`config.mk`:
```
export PLATFORM = asap7
export DESIGN_NAME = phase_inverter_sequencer
export DESIGN_NICKNAME = d
export VERILOG_FILES = /design/src/rtl/phase_ctrl_pkg.sv /design/src/rtl/dead_time_counter.sv /design/src/rtl/phase_inverter_sequencer.sv
export SDC_FILE = /design/constraint.sdc
export NUM_CORES = 1
export LEC_CHECK = 0
export ABC_CLOCK_PERIOD_IN_PS = 300
export BUFFER_PORTS_ARGS = -buffer_cell BUFx2_ASAP7_75t_R
export CAP_MARGIN = 15
export CORE_MARGIN = 3
export CORE_UTILIZATION = 55
export CORNER = BC
export DETAILED_ROUTE_END_ITERATION = 16
export PLACE_DENSITY = 0.81
export SETUP_SLACK_MARGIN = 20.0
export SYNTH_ARGS = -nofsm -noshare
export SYNTH_HDL_FRONTEND = slang
export SYNTH_SLANG_ARGS = --single-unit
```
`constraint.sdc`:
```
# times in ps, capacitances in fF
create_clock -name wb_clk_i -period 300 [get_ports wb_clk_i]
set_input_delay 15 -clock wb_clk_i [delete_from_list [all_inputs] [get_ports wb_clk_i]]
set_output_delay 15 -clock wb_clk_i [all_outputs]
set_load 5 [all_outputs]
```
`src/rtl/phase_ctrl_pkg.sv`:
```
// Shared definitions for the phase inverter sequencer family.
// State encodings and default widths used by the rail sequencers.
package phase_ctrl_pkg;

    localparam logic [0:0] ST_IDLE = 1'b0;
    localparam logic [0:0] ST_DEAD = 1'b1;

    localparam int WIDTH_DEF = 10;
    localparam int DT_W_DEF  = 8;
    localparam int CNT_W_DEF = 16;

endpackage

```
`src/rtl/dead_time_counter.sv`:
```
// Load/decrement down-counter with zero flag for dead-time sequencing.
// Ports: clk, rst (sync, active-high), load/load_val, dec, zero.
module dead_time_counter #(
    parameter int W = 8
) (
    input  logic         clk,
    input  logic         rst,
    input  logic         load,
    input  logic         dec,
    input  logic [W-1:0] load_val,
    output logic         zero
);

    logic [W-1:0] count_q;

    always_ff @(posedge clk) begin
        if (rst) begin
            count_q <= '0;
        end else if (load) begin
            count_q <= load_val;
        end else if (dec && (count_q != '0)) begin
            // Saturate at zero so a stray dec can never wrap the counter.
            count_q <= count_q - W'(1);
        end
    end

    assign zero = (count_q == '0);

endmodule

```
`src/rtl/phase_inverter_sequencer.sv`:
```
// Sequences a complementary rail pair: plus first, minus after a dead time.
// Ports: wb_clk_i/wb_rst_i, enable, dead_cycles, in_valid/in_data/in_ready,
//        out_plus/out_minus, plus_strobe/minus_strobe, busy, sample_count.
module phase_inverter_sequencer
    import phase_ctrl_pkg::*;
#(
    parameter int WIDTH = WIDTH_DEF,
    parameter int DT_W  = DT_W_DEF,
    parameter int CNT_W = CNT_W_DEF
) (
`ifdef USE_POWER_PINS
    inout  wire              vdd,
    inout  wire              vss,
`endif
    input  logic             wb_clk_i,
    input  logic             wb_rst_i,
    input  logic             enable,
    input  logic [DT_W-1:0]  dead_cycles,
    input  logic             in_valid,
    input  logic [WIDTH-1:0] in_data,
    output logic             in_ready,
    output logic [WIDTH-1:0] out_plus,
    output logic [WIDTH-1:0] out_minus,
    output logic             plus_strobe,
    output logic             minus_strobe,
    output logic             busy,
    output logic [CNT_W-1:0] sample_count
);

    logic [0:0]       state_q;
    logic [WIDTH-1:0] data_q;
    logic             dt_zero;
    logic             accept;
    logic             finish;
    logic             dt_dec;

    assign in_ready = (state_q == ST_IDLE) && enable && !wb_rst_i;
    assign accept   = in_ready && in_valid;
    assign finish   = (state_q == ST_DEAD) && dt_zero;
    assign dt_dec   = (state_q == ST_DEAD) && !dt_zero;
    assign busy     = (state_q == ST_DEAD);

    // The dead count is captured at accept; later dead_cycles edits are
    // invisible until the next sample.
    dead_time_counter #(
        .W(DT_W)
    ) u_dt (
        .clk      (wb_clk_i),
        .rst      (wb_rst_i),
        .load     (accept),
        .dec      (dt_dec),
        .load_val (dead_cycles),
        .zero     (dt_zero)
    );

    always_ff @(posedge wb_clk_i) begin
        if (wb_rst_i) begin
            state_q      <= ST_IDLE;
            data_q       <= '0;
            out_plus     <= '0;
            out_minus    <= '0;
            plus_strobe  <= 1'b0;
            minus_strobe <= 1'b0;
            sample_count <= '0;
        end else begin
            plus_strobe  <= accept;
            minus_strobe <= finish;
            // accept only happens in IDLE and finish only in DEAD, so the
            // two rails can never be written on the same edge.
            if (accept) begin
                state_q  <= ST_DEAD;
                data_q   <= in_data;
                out_plus <= in_data;
            end else if (finish) begin
                state_q      <= ST_IDLE;
                out_minus    <= ~data_q;
                sample_count <= sample_count + CNT_W'(1);
            end
        end
    end

endmodule
```
# After elaboration in Yosys (flattened, before gate mapping)
# Index checks and enable logic that the tools add are counted.
[classes]
add_sub_neg = 2
reduce_logical = 13
bitwise = 3
muxes = 4
[op_table]
columns = ["op", "n"]
rows = [
  ["adder 16 x 1 -> 16 bit, second input constant", 1],
  ["two-way mux 8 bit", 2],
  ["inverter 10 bit", 1],
  ["logical NOT 8 bit", 1],
  ["nonzero test 8 bit", 1],
  ["subtractor 8 x 1 -> 8 bit, second input constant", 1],
  ["logical AND 1 bit", 6],
  ["nonzero test 2 bit", 2],
  ["logical NOT 1 bit", 2],
  ["two-way mux 1 bit", 2],
  ["inverter 1 bit", 2],
  ["AND reduction 2 bit", 1],
]
[totals]
regBits = 47
elab_cells = 29
inputBits = 22

# Depth between registers and ports, before layout
# Gate-level depths: netlist of run 1.
[depth]
ltp_word = 6
ltp_mapped = 7
depth_no_buf = 5

# Modules after synthesis
# Synthesis of run 1 repeated with hierarchy kept, for this count alone.
[hier_totals]
hier_cells = 271
area_unflattened_um2 = 34.015
[by_module_without_submodules]
columns = ["mod", "area_per_inst_um2", "cells_per_inst", "seq_area_each_um2", "n_inst"]
rows = [
  ["phase_inverter_sequencer", 25.880, 207, 11.372, 1],
  ["dead_time_counter", 8.136, 64, 2.333, 1],
]

# Least setup slack after synthesis of run 1
# No wires, ideal clock.
[synth_timing]
kind = "register -> register"
startpoint = "reg u_dt.count_q[0]"
endpoint = "reg u_dt.count_q[5]"
period_less_slack_ps = 182.1
path_slack_ps = 117.9
path_stages_with_launch = 6
arrival_time_ps = 166.8
setup_ps = 15.3
cell_sequence = "DFFHQNx1 > AND4x2 > BUFx6f > AND3x1 > AND5x1 > AO221x2"
[synth_between]
elab_chain_cells = 5
word_cells_on_any_way = 9
[synth_lines]
columns = ["item", "line", "source"]
rows = [
  ["start, declared", "dead_time_counter.sv:14", "logic [W-1:0] count_q;"],
  ["start signal, assigned", "dead_time_counter.sv:20", "count_q <= load_val;"],
  ["start signal, assigned", "dead_time_counter.sv:23", "count_q <= count_q - W'(1);"],
  ["parallel branches: the longest is 5 deep, another holds subtractor 8 x 1 -> 8 bit", "--", ""],
]
# Parallel ways; which one is timed is not known. The select of a mux whose other input is x is not followed.
# A chain may end at the register's enable or synchronous reset.

# Worst setup path in the final report of run 1
[layout_timing]
startpoint = "reg state_q (netlist: busy)"
endpoint = "reg u_dt.count_q[6]"
[layout_between]
elab_chain_cells = 5
word_cells_on_any_way = 8
[layout_lines]
columns = ["item", "line", "source"]
rows = [
  ["start, declared", "phase_inverter_sequencer.sv:30", "logic [0:0] state_q;"],
  ["start signal, assigned", "phase_inverter_sequencer.sv:58", "state_q <= ST_IDLE;"],
  ["start signal, assigned", "phase_inverter_sequencer.sv:71", "state_q <= ST_DEAD;"],
  ["start signal, assigned", "phase_inverter_sequencer.sv:75", "state_q <= ST_IDLE;"],
  ["inverter 1 bit", "phase_inverter_sequencer.sv:37", "assign in_ready = (state_q == ST_IDLE) && enable && !wb_rst_i;"],
  ["logical AND 1 bit (2 in series)", "phase_inverter_sequencer.sv:37", ""],
  ["logical AND 1 bit", "phase_inverter_sequencer.sv:38", "assign accept = in_ready && in_valid;"],
  ["two-way mux 8 bit / nonzero test 2 bit (equally long branches)", "--", ""],
]
# Several ways; a longest one is shown, not always the timed one.

==> out/results.ini, run 1 <==
[logic_synthesis]
synthDistinctLibCells = 36
synth_warnings = 1
avgSynthCellArea_sq_um = 0.128
syn-num-nets = 296
synth_area_sq_um = 35.1
synth_seq_area_share_pct = 39.1
ys_ff_latch = 47
syn_inst = 274

[clock_tree]
cts_tree = done
cts.htree.levels = 2
clk_latency_ps = 42
cts_buffer_depth = 2
clkTransAtPathRegs_ps = 31
cts_buffers = 5
cts.sink_count = 47
clock-root-buffer = BUFx2

[floorplan]
num_io_pins = 62
core-area_sq_um = 60.0
start_util_pct = 58.4
die_x_um = 14.0
die_area_sq_um = 195
die_h_um = 14.0
rows = 28

[final_layout]
areaGrowthSynthToFinish_pct = 22.6
nets = 379
final_cell_mix = BUFx2, INVx1, DFFHQNx1
diodes = 0
post_layout_nonfiller_instances = 414
final_common_cell = BUFx2
layout-drive-gt1-share_pct = 41.3

[setup_path]
worstSetupPathType = flip-flop to flip-flop
endpoint_kind = flip-flop
worstPathArrival_ps = 255
start_kind = flip-flop
worstPathRequired_ps = 333
worstPathMaxFanout = 20

[pwr]
cellPowerDensity_nw_per_um2 = 12600
power_uw = 541
max-vdd-ir-drop_mv = 4.07
p_leak_nw = 26.3

[timing]
setup_viol = 0
slew_headroom_pct = 63.5
skew_ps = 4.27
timing.setup.tns_ps = 0
period_needed_ps = 222
maxSlewViolCount = 0
fmax_mhz = 4510
max_slew.worst_pin.slew_ps = 117
hold_viol_final = 0
rsz0062_at_grt = false
min_period_over_period_pct = 73.9

[detailed_routing]
drc = 0
routed_via_density = 6.56
vias = 2717
drt-initial-drc-count = 74
drt_pass1_iterations = 3
ant_nets = 0
wire_per_inst_um = 1.95
routed_wl_um = 808

[outcome]
run_status = complete, no violations

[grt]
grt_max_degree = 24
grt_pass1_wl_um = 1290
grtUsageTotal_pct = 5.08
grt_pass1_vias = 2526
overflow = 0

[placed_design]
port_buffers = 61
dpl.hpwl_um = 616
place_inst = 379
place.gp.congestion = 0.546

[run]
maxCapViolations = 0

[min_path]
hold_class = input pin to flip-flop

[layout make-up]
cell class                 count  area (sq um)
timing repair buffer          93          6.85
tap                           56          1.63
fill                         340          17.0
inverter                      48          2.11
multi-input combinational    162          17.6
sequential                    47          13.7
clock buffer                   8          1.04
[registers in the layout, indices dropped and copies added (netlist names)]
| name | flops |
|---|---|
| busy | 1 |
| out_minus | 10 |
| sample_count | 16 |
| plus_strobe | 1 |
| u_dt.count_q | 8 |
| data_q | 10 |
| minus_strobe | 1 |
[critical path, cell delays in order (launching register included)]
cell and delay, ps:
DFFHQNx1 40, BUFx3 24, INVx1 38, OR3x1 36
INVx2 29, AO32x1 28, OA21x2 16
[routing by layer]
layer	vias to the layer above	global-route usage (%)	wire length [um]
M6	0	0	0
M5	0	1.91	49
M3	156	9.95	393
M7	-	0	0
M4	50	2.79	97
M2	1397	10.0	268
M1	1114	-	-
[through the flow]
step | instance area (sq um) | setup slack, ps | hold WS [ps] | utilization, %
6_report | 43.0 | 78.2 | 2.99 | 71.6
5_1_grt | 43.0 | 67.8 | 0.705 | 71.6
4_1_cts | 42.9 | 79.1 | 0.742 | 71.5
3_5_place_dp | 40.0 | 77.7 | 30.7 | 66.6
3_3_place_gp | 40.0 | 79.7 | 30.5 | 66.6
2_1_floorplan | 35.1 | 118 | 18.6 | -
[report_power, final]
group          internal [mW]  switching (mW)  total (mW)
clock network         0.0831          0.0788       0.162
logic                 0.0499          0.0682       0.118
registers              0.251          0.0104       0.261
total                  0.384           0.157       0.541
[synth_stat cells, drive strengths merged]
cell type	count	area share, %
AOI21	3	1.0
OR4	9	2.7
INV	48	6.0
AO21	16	4.0
AND5	5	1.7
OR2	5	1.2
NAND2	17	4.2
NAND3	3	1.4
OR3	11	2.8
AND4	6	1.8
OA21	3	0.87
DFFHQN	47	39
OA31	1	0.62
XNOR2	3	1.4
NOR3	5	2.3
OAI21	3	1.0
AO32	2	0.67
AOI211	3	1.5
AO31	4	2.7
NOR2	6	1.5
OA211	16	5.3
AO22	1	0.37
AND3	23	6.1
OR5	4	1.3
AND2	9	2.2
AO221	4	1.7
BUF	17	4.6
[cells by family after synthesis]
family / share of synthesized area (%)
DFF: 39.1
xor gates and xnor gates: 1.37
and+or+nand+nor: 29.2
buffers and inverters: 10.6
AOI/OAI and AO/OA: 19.7
[final timing paths]
kind             startpoint               to  slack [ps]  depth (start not counted)
max                    busy  u_dt.count_q[6]          78                          6
min          dead_cycles[5]  u_dt.count_q[5]           3                          3
max reg2reg            busy  u_dt.count_q[6]          78                          6
min reg2reg       data_q[5]     out_minus[5]          45                          1
[timing repair]
action / in CTS / in global routing
gates resized for setup: 0 / 0
endpoints found under the hold margin: 16 / 1
setup buffers: 0 / 0
hold buffers: 26 / 1
No activity file was read; power rests on OpenSTA's default activity.
==> run 2, diff against run 1 <==
--- a/config.mk
+++ b/config.mk
@@ -5,14 +5,15 @@
 export SDC_FILE = /design/constraint.sdc
 export NUM_CORES = 1
 export LEC_CHECK = 0
-export ABC_CLOCK_PERIOD_IN_PS = 300
+export ABC_AREA = 1
+export ABC_CLOCK_PERIOD_IN_PS = 220
 export BUFFER_PORTS_ARGS = -buffer_cell BUFx2_ASAP7_75t_R
 export CAP_MARGIN = 15
 export CORE_MARGIN = 3
 export CORE_UTILIZATION = 55
 export CORNER = BC
 export DETAILED_ROUTE_END_ITERATION = 16
-export PLACE_DENSITY = 0.81
+export PLACE_DENSITY = 0.8
 export SETUP_SLACK_MARGIN = 20.0
 export SYNTH_ARGS = -nofsm -noshare
 export SYNTH_HDL_FRONTEND = slang
==> constraint.sdc (replaced) <==
# times in ps, capacitances in fF
create_clock -name wb_clk_i -period 220 [get_ports wb_clk_i]
set_input_delay 11 -clock wb_clk_i [delete_from_list [all_inputs] [get_ports wb_clk_i]]
set_output_delay 11 -clock wb_clk_i [all_outputs]
set_load 5 [all_outputs]
==> out/results.ini, run 2 <==
[logic_synthesis]
synth_warnings = 1  ; unchanged
avgSynthCellArea_sq_um = 0.122  ; -4.6%
async_reset_ff_share_pct = 0  ; unchanged
synth-main-ff-cell = DFFHQNx1
synth_most_common_cell = INVx1
synth_common_cells = INVx1, DFFHQNx1, NOR2x1, NAND2x1, AOI21x1
syn-num-nets = 350  ; +18%
synthDistinctLibCells = 25  ; -31%
synth_seq_area_share_pct = 34.2  ; -4.9 points
ys_ff_latch = 47  ; unchanged
netlist.area_leader.share_pct = 34.2  ; -4.9 points
synth_top_cell_by_area = DFFHQNx1
synth_area_sq_um = 40.0  ; +14%
synth_area_leaders = DFFHQNx1, NOR2x1, NAND2x1, AOI21x1, OAI21x1
syn_inst = 328  ; +20%

[placed_design]
place_inst = 443  ; +17%
place.gp.congestion = 0.543  ; -0.71%
dpl.hpwl_um = 678  ; +10%
port_buffers = 61  ; unchanged

[grt]
grt_pass1_wl_um = 1390  ; +7.6%
grt_max_degree = 29  ; +21%
grt_pass1_vias = 2883  ; +14%
grtUsageTotal_pct = 5.04  ; -0.036 points
overflow = 0  ; unchanged

[setup_path]
start_kind = flip-flop
worstSetupPathType = flip-flop to flip-flop
cpMaxStageDelayCell = DFFHQNx2
worstPathMaxFanout = 20  ; unchanged
cp_common_cell = NOR2x2
worstPathRequired_ps = 252  ; -82 ps
worstPathArrival_ps = 223  ; -32 ps
rrSetupSlack_ps = 29  ; -50 ps
crit_path_max_incr_delay_ps = 57  ; +18 ps
cp_cell_sequence = NAND2x2, NOR2x2, NAND3x2, NOR2x2, BUFx6f, AOI211x1
rr_endpoint = out_minus[5]
r2r-start = u_dt.count_q[4]
endpoint_kind = flip-flop
reg2regPathDepth = 6  ; unchanged

[pwr]
cellPowerDensity_nw_per_um2 = 16000  ; +27%
power_uw = 797  ; +47%
p_leak_nw = 30.4  ; +16%
max-vdd-ir-drop_mv = 6.51  ; +60%

[floorplan]
die_area_sq_um = 211  ; +8.0%
core-area_sq_um = 68.7  ; +14%
rows = 30  ; +7.1%
die_h_um = 14.5  ; +3.9%
die_x_um = 14.5  ; +3.9%
start_util_pct = 58.3  ; -0.10 points
num_io_pins = 62  ; unchanged

[min_path]
min_path_cells = 5  ; +2
hold_end = u_dt.count_q[5]
hold_class = input pin to flip-flop
worstHoldStart = dead_cycles[5]

[detailed_routing]
vias = 2936  ; +8.1%
routed_wl_um = 882  ; +9.2%
drc = 0  ; unchanged
ant_nets = 0  ; unchanged
drt_pass1_iterations = 4  ; +1
drt-initial-drc-count = 80  ; +8.1%
wire_per_inst_um = 1.80  ; -7.8%
routed_via_density = 5.99  ; -8.7%

[clock_tree]
clock-root-buffer = BUFx2
cts.htree.levels = 2  ; unchanged
clkTransAtPathRegs_ps = 36  ; +4 ps
cts_tree = done
clk_latency_ps = 43  ; about the same
cts_buffer_depth = 2  ; unchanged
cts_buffers = 5  ; unchanged
cts.sink_count = 47  ; unchanged

[final_layout]
seqCellArea_sq_um = 13.7  ; +0.32%
multi_input_area_sq_um = 22.7  ; +29%
reg_top3 = sample_count x16, data_q x10, out_minus x10
post_layout_nonfiller_instances = 490  ; +18%
areaGrowthSynthToFinish_pct = 24.4
final_common_cell = BUFx2
layout-drive-gt1-share_pct = 38.1  ; -3.2 points
nets = 451  ; +19%
largest_reg_flops = 16  ; unchanged
largest_register = sample_count
finish.utilization_pct = 72.5  ; +0.91 points
nFillCells = 354  ; +4.1%
final_cell_mix = BUFx2, INVx1, NOR2x1, DFFHQNx1, NAND2x1
diodes = 0  ; unchanged

[timing]
slew_headroom_pct = 73.0  ; +9.6 points
rsz0062_at_grt = false
period_needed_ps = 191  ; -30.5 ps
hold_viol_final = 0  ; unchanged
maxSlewViolCount = 0  ; unchanged
min_period_over_period_pct = 87.0  ; +13 points
skew_ps = 4.60  ; +0.329 ps
max_slew.worst_pin.slew_ps = 86.3  ; -30.6 ps
timing.setup.tns_ps = 0  ; unchanged
setup_viol = 0  ; unchanged
fmax_mhz = 5230  ; +16%

[outcome]
run_status = complete, no violations

[run]
maxCapViolations = 0  ; unchanged

-- run 2: stage by stage --
step | hold slack (ps) | cell area (sq um) | setup slack (ps)
finish | 1.98 | 49.8 | 28.6
global route | 1.52 | 49.8 | 20.7
CTS | 1.28 | 49.3 | 21.7
detailed placement | 27.6 | 45.6 | 27.1
global placement | 26.6 | 45.6 | 30.3
floorplan | 14.6 | 40.0 | 38.9
-- run 2: cell type report --
cell class | instances | share of cell area, %
timing repair buffer | 105 | 15.8
sequential | 47 | 27.6
clock buffer | 6 | 1.61
multi-input combinational | 215 | 45.5
clock inverter | 2 | 0.791
tap | 60 | 3.51
inverter | 55 | 5.12
-- run 2: per-layer routing --
metal / vias to the layer above / routed length [um] / global-route usage [%]
M1: 1229 / - / -
M2: 1524 / 270 / 8.63
M3: 142 / 454 / 10.7
M4: 41 / 112 / 3.59
M5: 0 / 44 / 1.57
M6: 0 / 0 / 0
M7: - / 0 / 0
-- run 2: logic make-up (layout without fill, tap and decap cells) --
family	count (synthesis)	count (layout)	synth area share, %
flops	47	47	34.2
compound gates	75	75	22.5
xor+xnor	3	3	1.20
buf+inv	66	168	9.14
simple gates	137	137	32.9
-- run 2: what timing repair did --
action / CTS / global route
cloned: 0 / 0
hold buffers: 33 / 0
endpoints found under the hold margin: 19 / 0
setup buffers: 0 / 6
gates resized for setup: 2 / 1
setup endpoints to repair: 8 / 17
-- run 2: power breakdown --
part / switching (mW) / internal (mW) / leakage [nW]
registers: 0.0109 / 0.344 / 7.85
logic: 0.132 / 0.0908 / 21.8
clock network: 0.119 / 0.0998 / 0.817
total: 0.263 / 0.535 / 30.4
-- run 2: worst max-delay path, delay by kind of cell (launching register included) --
family                 cells  cell delay, ps
buffers and inverters      1              27
flip-flops                 1              57
AO/OA/AOI/OAI              1              13
AND/OR/NAND/NOR            4              74
-- run 2: worst max-delay path by stage --
stage / from / to / cells after the start / slack, ps
after CTS: u_dt.count_q[0] / sample_count[8] / 9 / 22
after detailed placement: u_dt.count_q[0] / out_minus[8] / 7 / 27
after global placement: u_dt.count_q[1] / out_minus[3] / 7 / 30
after global routing: u_dt.count_q[4] / out_minus[8] / 7 / 21
after floorplan: u_dt.count_q[0] / sample_count[5] / 9 / 39
final: u_dt.count_q[4] / out_minus[5] / 6 / 29
==> run 3, diff against run 2 <==
--- a/config.mk
+++ b/config.mk
@@ -6,7 +6,7 @@
 export NUM_CORES = 1
 export LEC_CHECK = 0
 export ABC_AREA = 1
-export ABC_CLOCK_PERIOD_IN_PS = 220
+export ABC_CLOCK_PERIOD_IN_PS = 225
 export BUFFER_PORTS_ARGS = -buffer_cell BUFx2_ASAP7_75t_R
 export CAP_MARGIN = 15
 export CORE_MARGIN = 3
==> constraint.sdc (replaced) <==
# times in ps, capacitances in fF
create_clock -name wb_clk_i -period 225 [get_ports wb_clk_i]
set_input_delay 11.25 -clock wb_clk_i [delete_from_list [all_inputs] [get_ports wb_clk_i]]
set_output_delay 11.25 -clock wb_clk_i [all_outputs]
set_load 5 [all_outputs]
==> out/results.ini, run 3 (same netlist as run 2, synthesis figures left out) <==
[pwr]
max-vdd-ir-drop_mv = 4.76  ; -27%
p_leak_nw = 30.0  ; -1.4%
cellPowerDensity_nw_per_um2 = 15700  ; -1.9%

[timing]
max_slew.worst_pin.slew_ps = 90.2  ; +3.94 ps
hold_viol_final = 0  ; unchanged
maxSlewViolCount = 0  ; unchanged
hold_slack_ps = 2.18  ; +0.197 ps
rsz0062_at_grt = false
slew_headroom_pct = 71.8  ; -1.2 points
period_needed_ps = 197  ; +5.92 ps
skew_ps = 5.06  ; +0.457 ps
finalWorstSetupSlack_ps = 27.7  ; -0.916 ps
min_period_over_period_pct = 87.7  ; +0.70 points
timing.setup.tns_ps = 0  ; unchanged
setup_viol = 0  ; unchanged
fmax_mhz = 5070  ; -3.0%

[grt]
grtUsageTotal_pct = 5.00  ; -0.036 points
grt_max_degree = 29  ; unchanged
grt_pass1_wl_um = 1360  ; -1.8%
overflow = 0  ; unchanged
grt_pass1_vias = 2849  ; -1.2%

[setup_path]
worstSetupPathType = flip-flop to flip-flop
cp_top_family = simple AND/OR/NAND/NOR gates
cp_cell_sequence = NAND2x2, INVx2, NAND2x2, INVx2, NAND2x2, NOR2x2, INVx5, NAND2x1, AOI21x1
crit_path_max_incr_delay_ps = 57  ; about the same
worstPathMaxFanout = 9  ; -55%
cp_common_cell = NAND2x2
cpMaxStageDelayCell = DFFHQNx2
worstPathArrival_ps = 228  ; +4 ps
crit_buf_inv = 3  ; +2
worstPathRequired_ps = 255  ; +3 ps
start_kind = flip-flop
endpoint_kind = flip-flop

[placed_design]
dpl.hpwl_um = 682  ; +0.62%
preCtsSetupSlack_ps = 31.5  ; +4.44 ps
place_inst = 443  ; unchanged
place.gp.congestion = 0.542  ; about the same
port_buffers = 61  ; unchanged
post_dp_cell_area_sq_um = 45.6  ; unchanged

[final_layout]
diodes = 0  ; unchanged
layout-drive-gt1-share_pct = 37.5  ; -0.67 points
nets = 448  ; -0.67%
final_cell_mix = BUFx2, INVx1, DFFHQNx1
largest_reg_flops = 16  ; unchanged
largest_register = sample_count
reg_top3 = sample_count x16, data_q x10, out_minus x10
final_common_cell = BUFx2
nFillCells = 364  ; +2.8%
stdcell_area_sq_um = 49.5  ; -0.59%
areaGrowthSynthToFinish_pct = 23.6
post_layout_nonfiller_instances = 487  ; -0.61%

[clock_tree]
cts_buffers = 5  ; unchanged
clk_latency_ps = 45  ; +2 ps
clkTransAtPathRegs_ps = 36  ; about the same
cts_buffer_depth = 2  ; unchanged
cts.htree.levels = 2  ; unchanged
cts_tree = done
clock-root-buffer = BUFx2
cts.sink_count = 47  ; unchanged

[min_path]
hold_class = input pin to flip-flop

[detailed_routing]
drt-initial-drc-count = 34  ; -57%
wire_per_inst_um = 1.79  ; -0.52%
routed_wl_um = 872  ; -1.1%
drt_pass1_iterations = 3  ; -1
routed_via_density = 6.01  ; +0.34%
ant_nets = 0  ; unchanged
vias = 2928  ; -0.27%
drc = 0  ; unchanged

[floorplan]
die_area_sq_um = 211  ; unchanged
die_x_um = 14.5  ; unchanged
die_h_um = 14.5  ; unchanged
num_io_pins = 62  ; unchanged
rows = 30  ; unchanged
start_util_pct = 58.3  ; unchanged
core-area_sq_um = 68.7  ; unchanged

[outcome]
run_status = complete, no violations

[run]
maxCapViolations = 0  ; unchanged

-- run 3: changes by cell type in the layout (fill, tap and decap cells not counted), sizes merged --
cell / before / now
BUF: 111 / 108
-- run 3: cell type report --
class / count / area (sq um) / area share (%)
Clock buffer: 6 / 0.802 / 1.62
Tap cell: 60 / 1.75 / 3.53
Inverter: 55 / 2.55 / 5.15
Timing Repair Buffer: 102 / 7.60 / 15.3
Clock inverter: 2 / 0.394 / 0.795
Multi-Input combinational cell: 215 / 22.7 / 45.8
Sequential cell: 47 / 13.7 / 27.7
-- run 3: worst paths after layout --
kind | start | to | slack, ps | cells past startpoint
max reg2reg | u_dt.count_q[1] | sample_count[6] | 28 | 9
max | u_dt.count_q[1] | sample_count[6] | 28 | 9
min | dead_cycles[5] | u_dt.count_q[5] | 2 | 5
min reg2reg | sample_count[9] | sample_count[9] | 45 | 1
-- run 3: metal layers --
layer	wire [um]	GRT usage (%)
M7	0	0
M6	0	0
M5	52	2.00
M4	111	3.44
M3	429	10.3
M2	278	8.69
-- run 3: repair_timing --
item | 4_1_cts | 5_1_grt
hold buffers | 33 | 1
setup buffers | 0 | 2
endpoints found under the setup margin | 0 | 8
endpoints found under the hold margin | 19 | 1
resized for setup | 0 | 2
-- run 3: power breakdown --
group	switching (mW)	internal [mW]	total, mW
clock network	0.118	0.0975	0.215
registers	0.0109	0.336	0.347
logic	0.128	0.0866	0.215
-- run 3: tightest hold or removal path: stages --
cell and delay [ps]:
BUFx2 10, BUFx2 12, OA21x2 16, OAI21x1 5
NOR2x1 5
-- run 3: metrics by stage --
step	power, mW	util, %
final	0.777	72.1
after global routing	0.797	72.1
after CTS	0.776	71.7
after detailed placement	0.560	66.4
after global placement	0.558	66.4
after floorplan	0.529	-
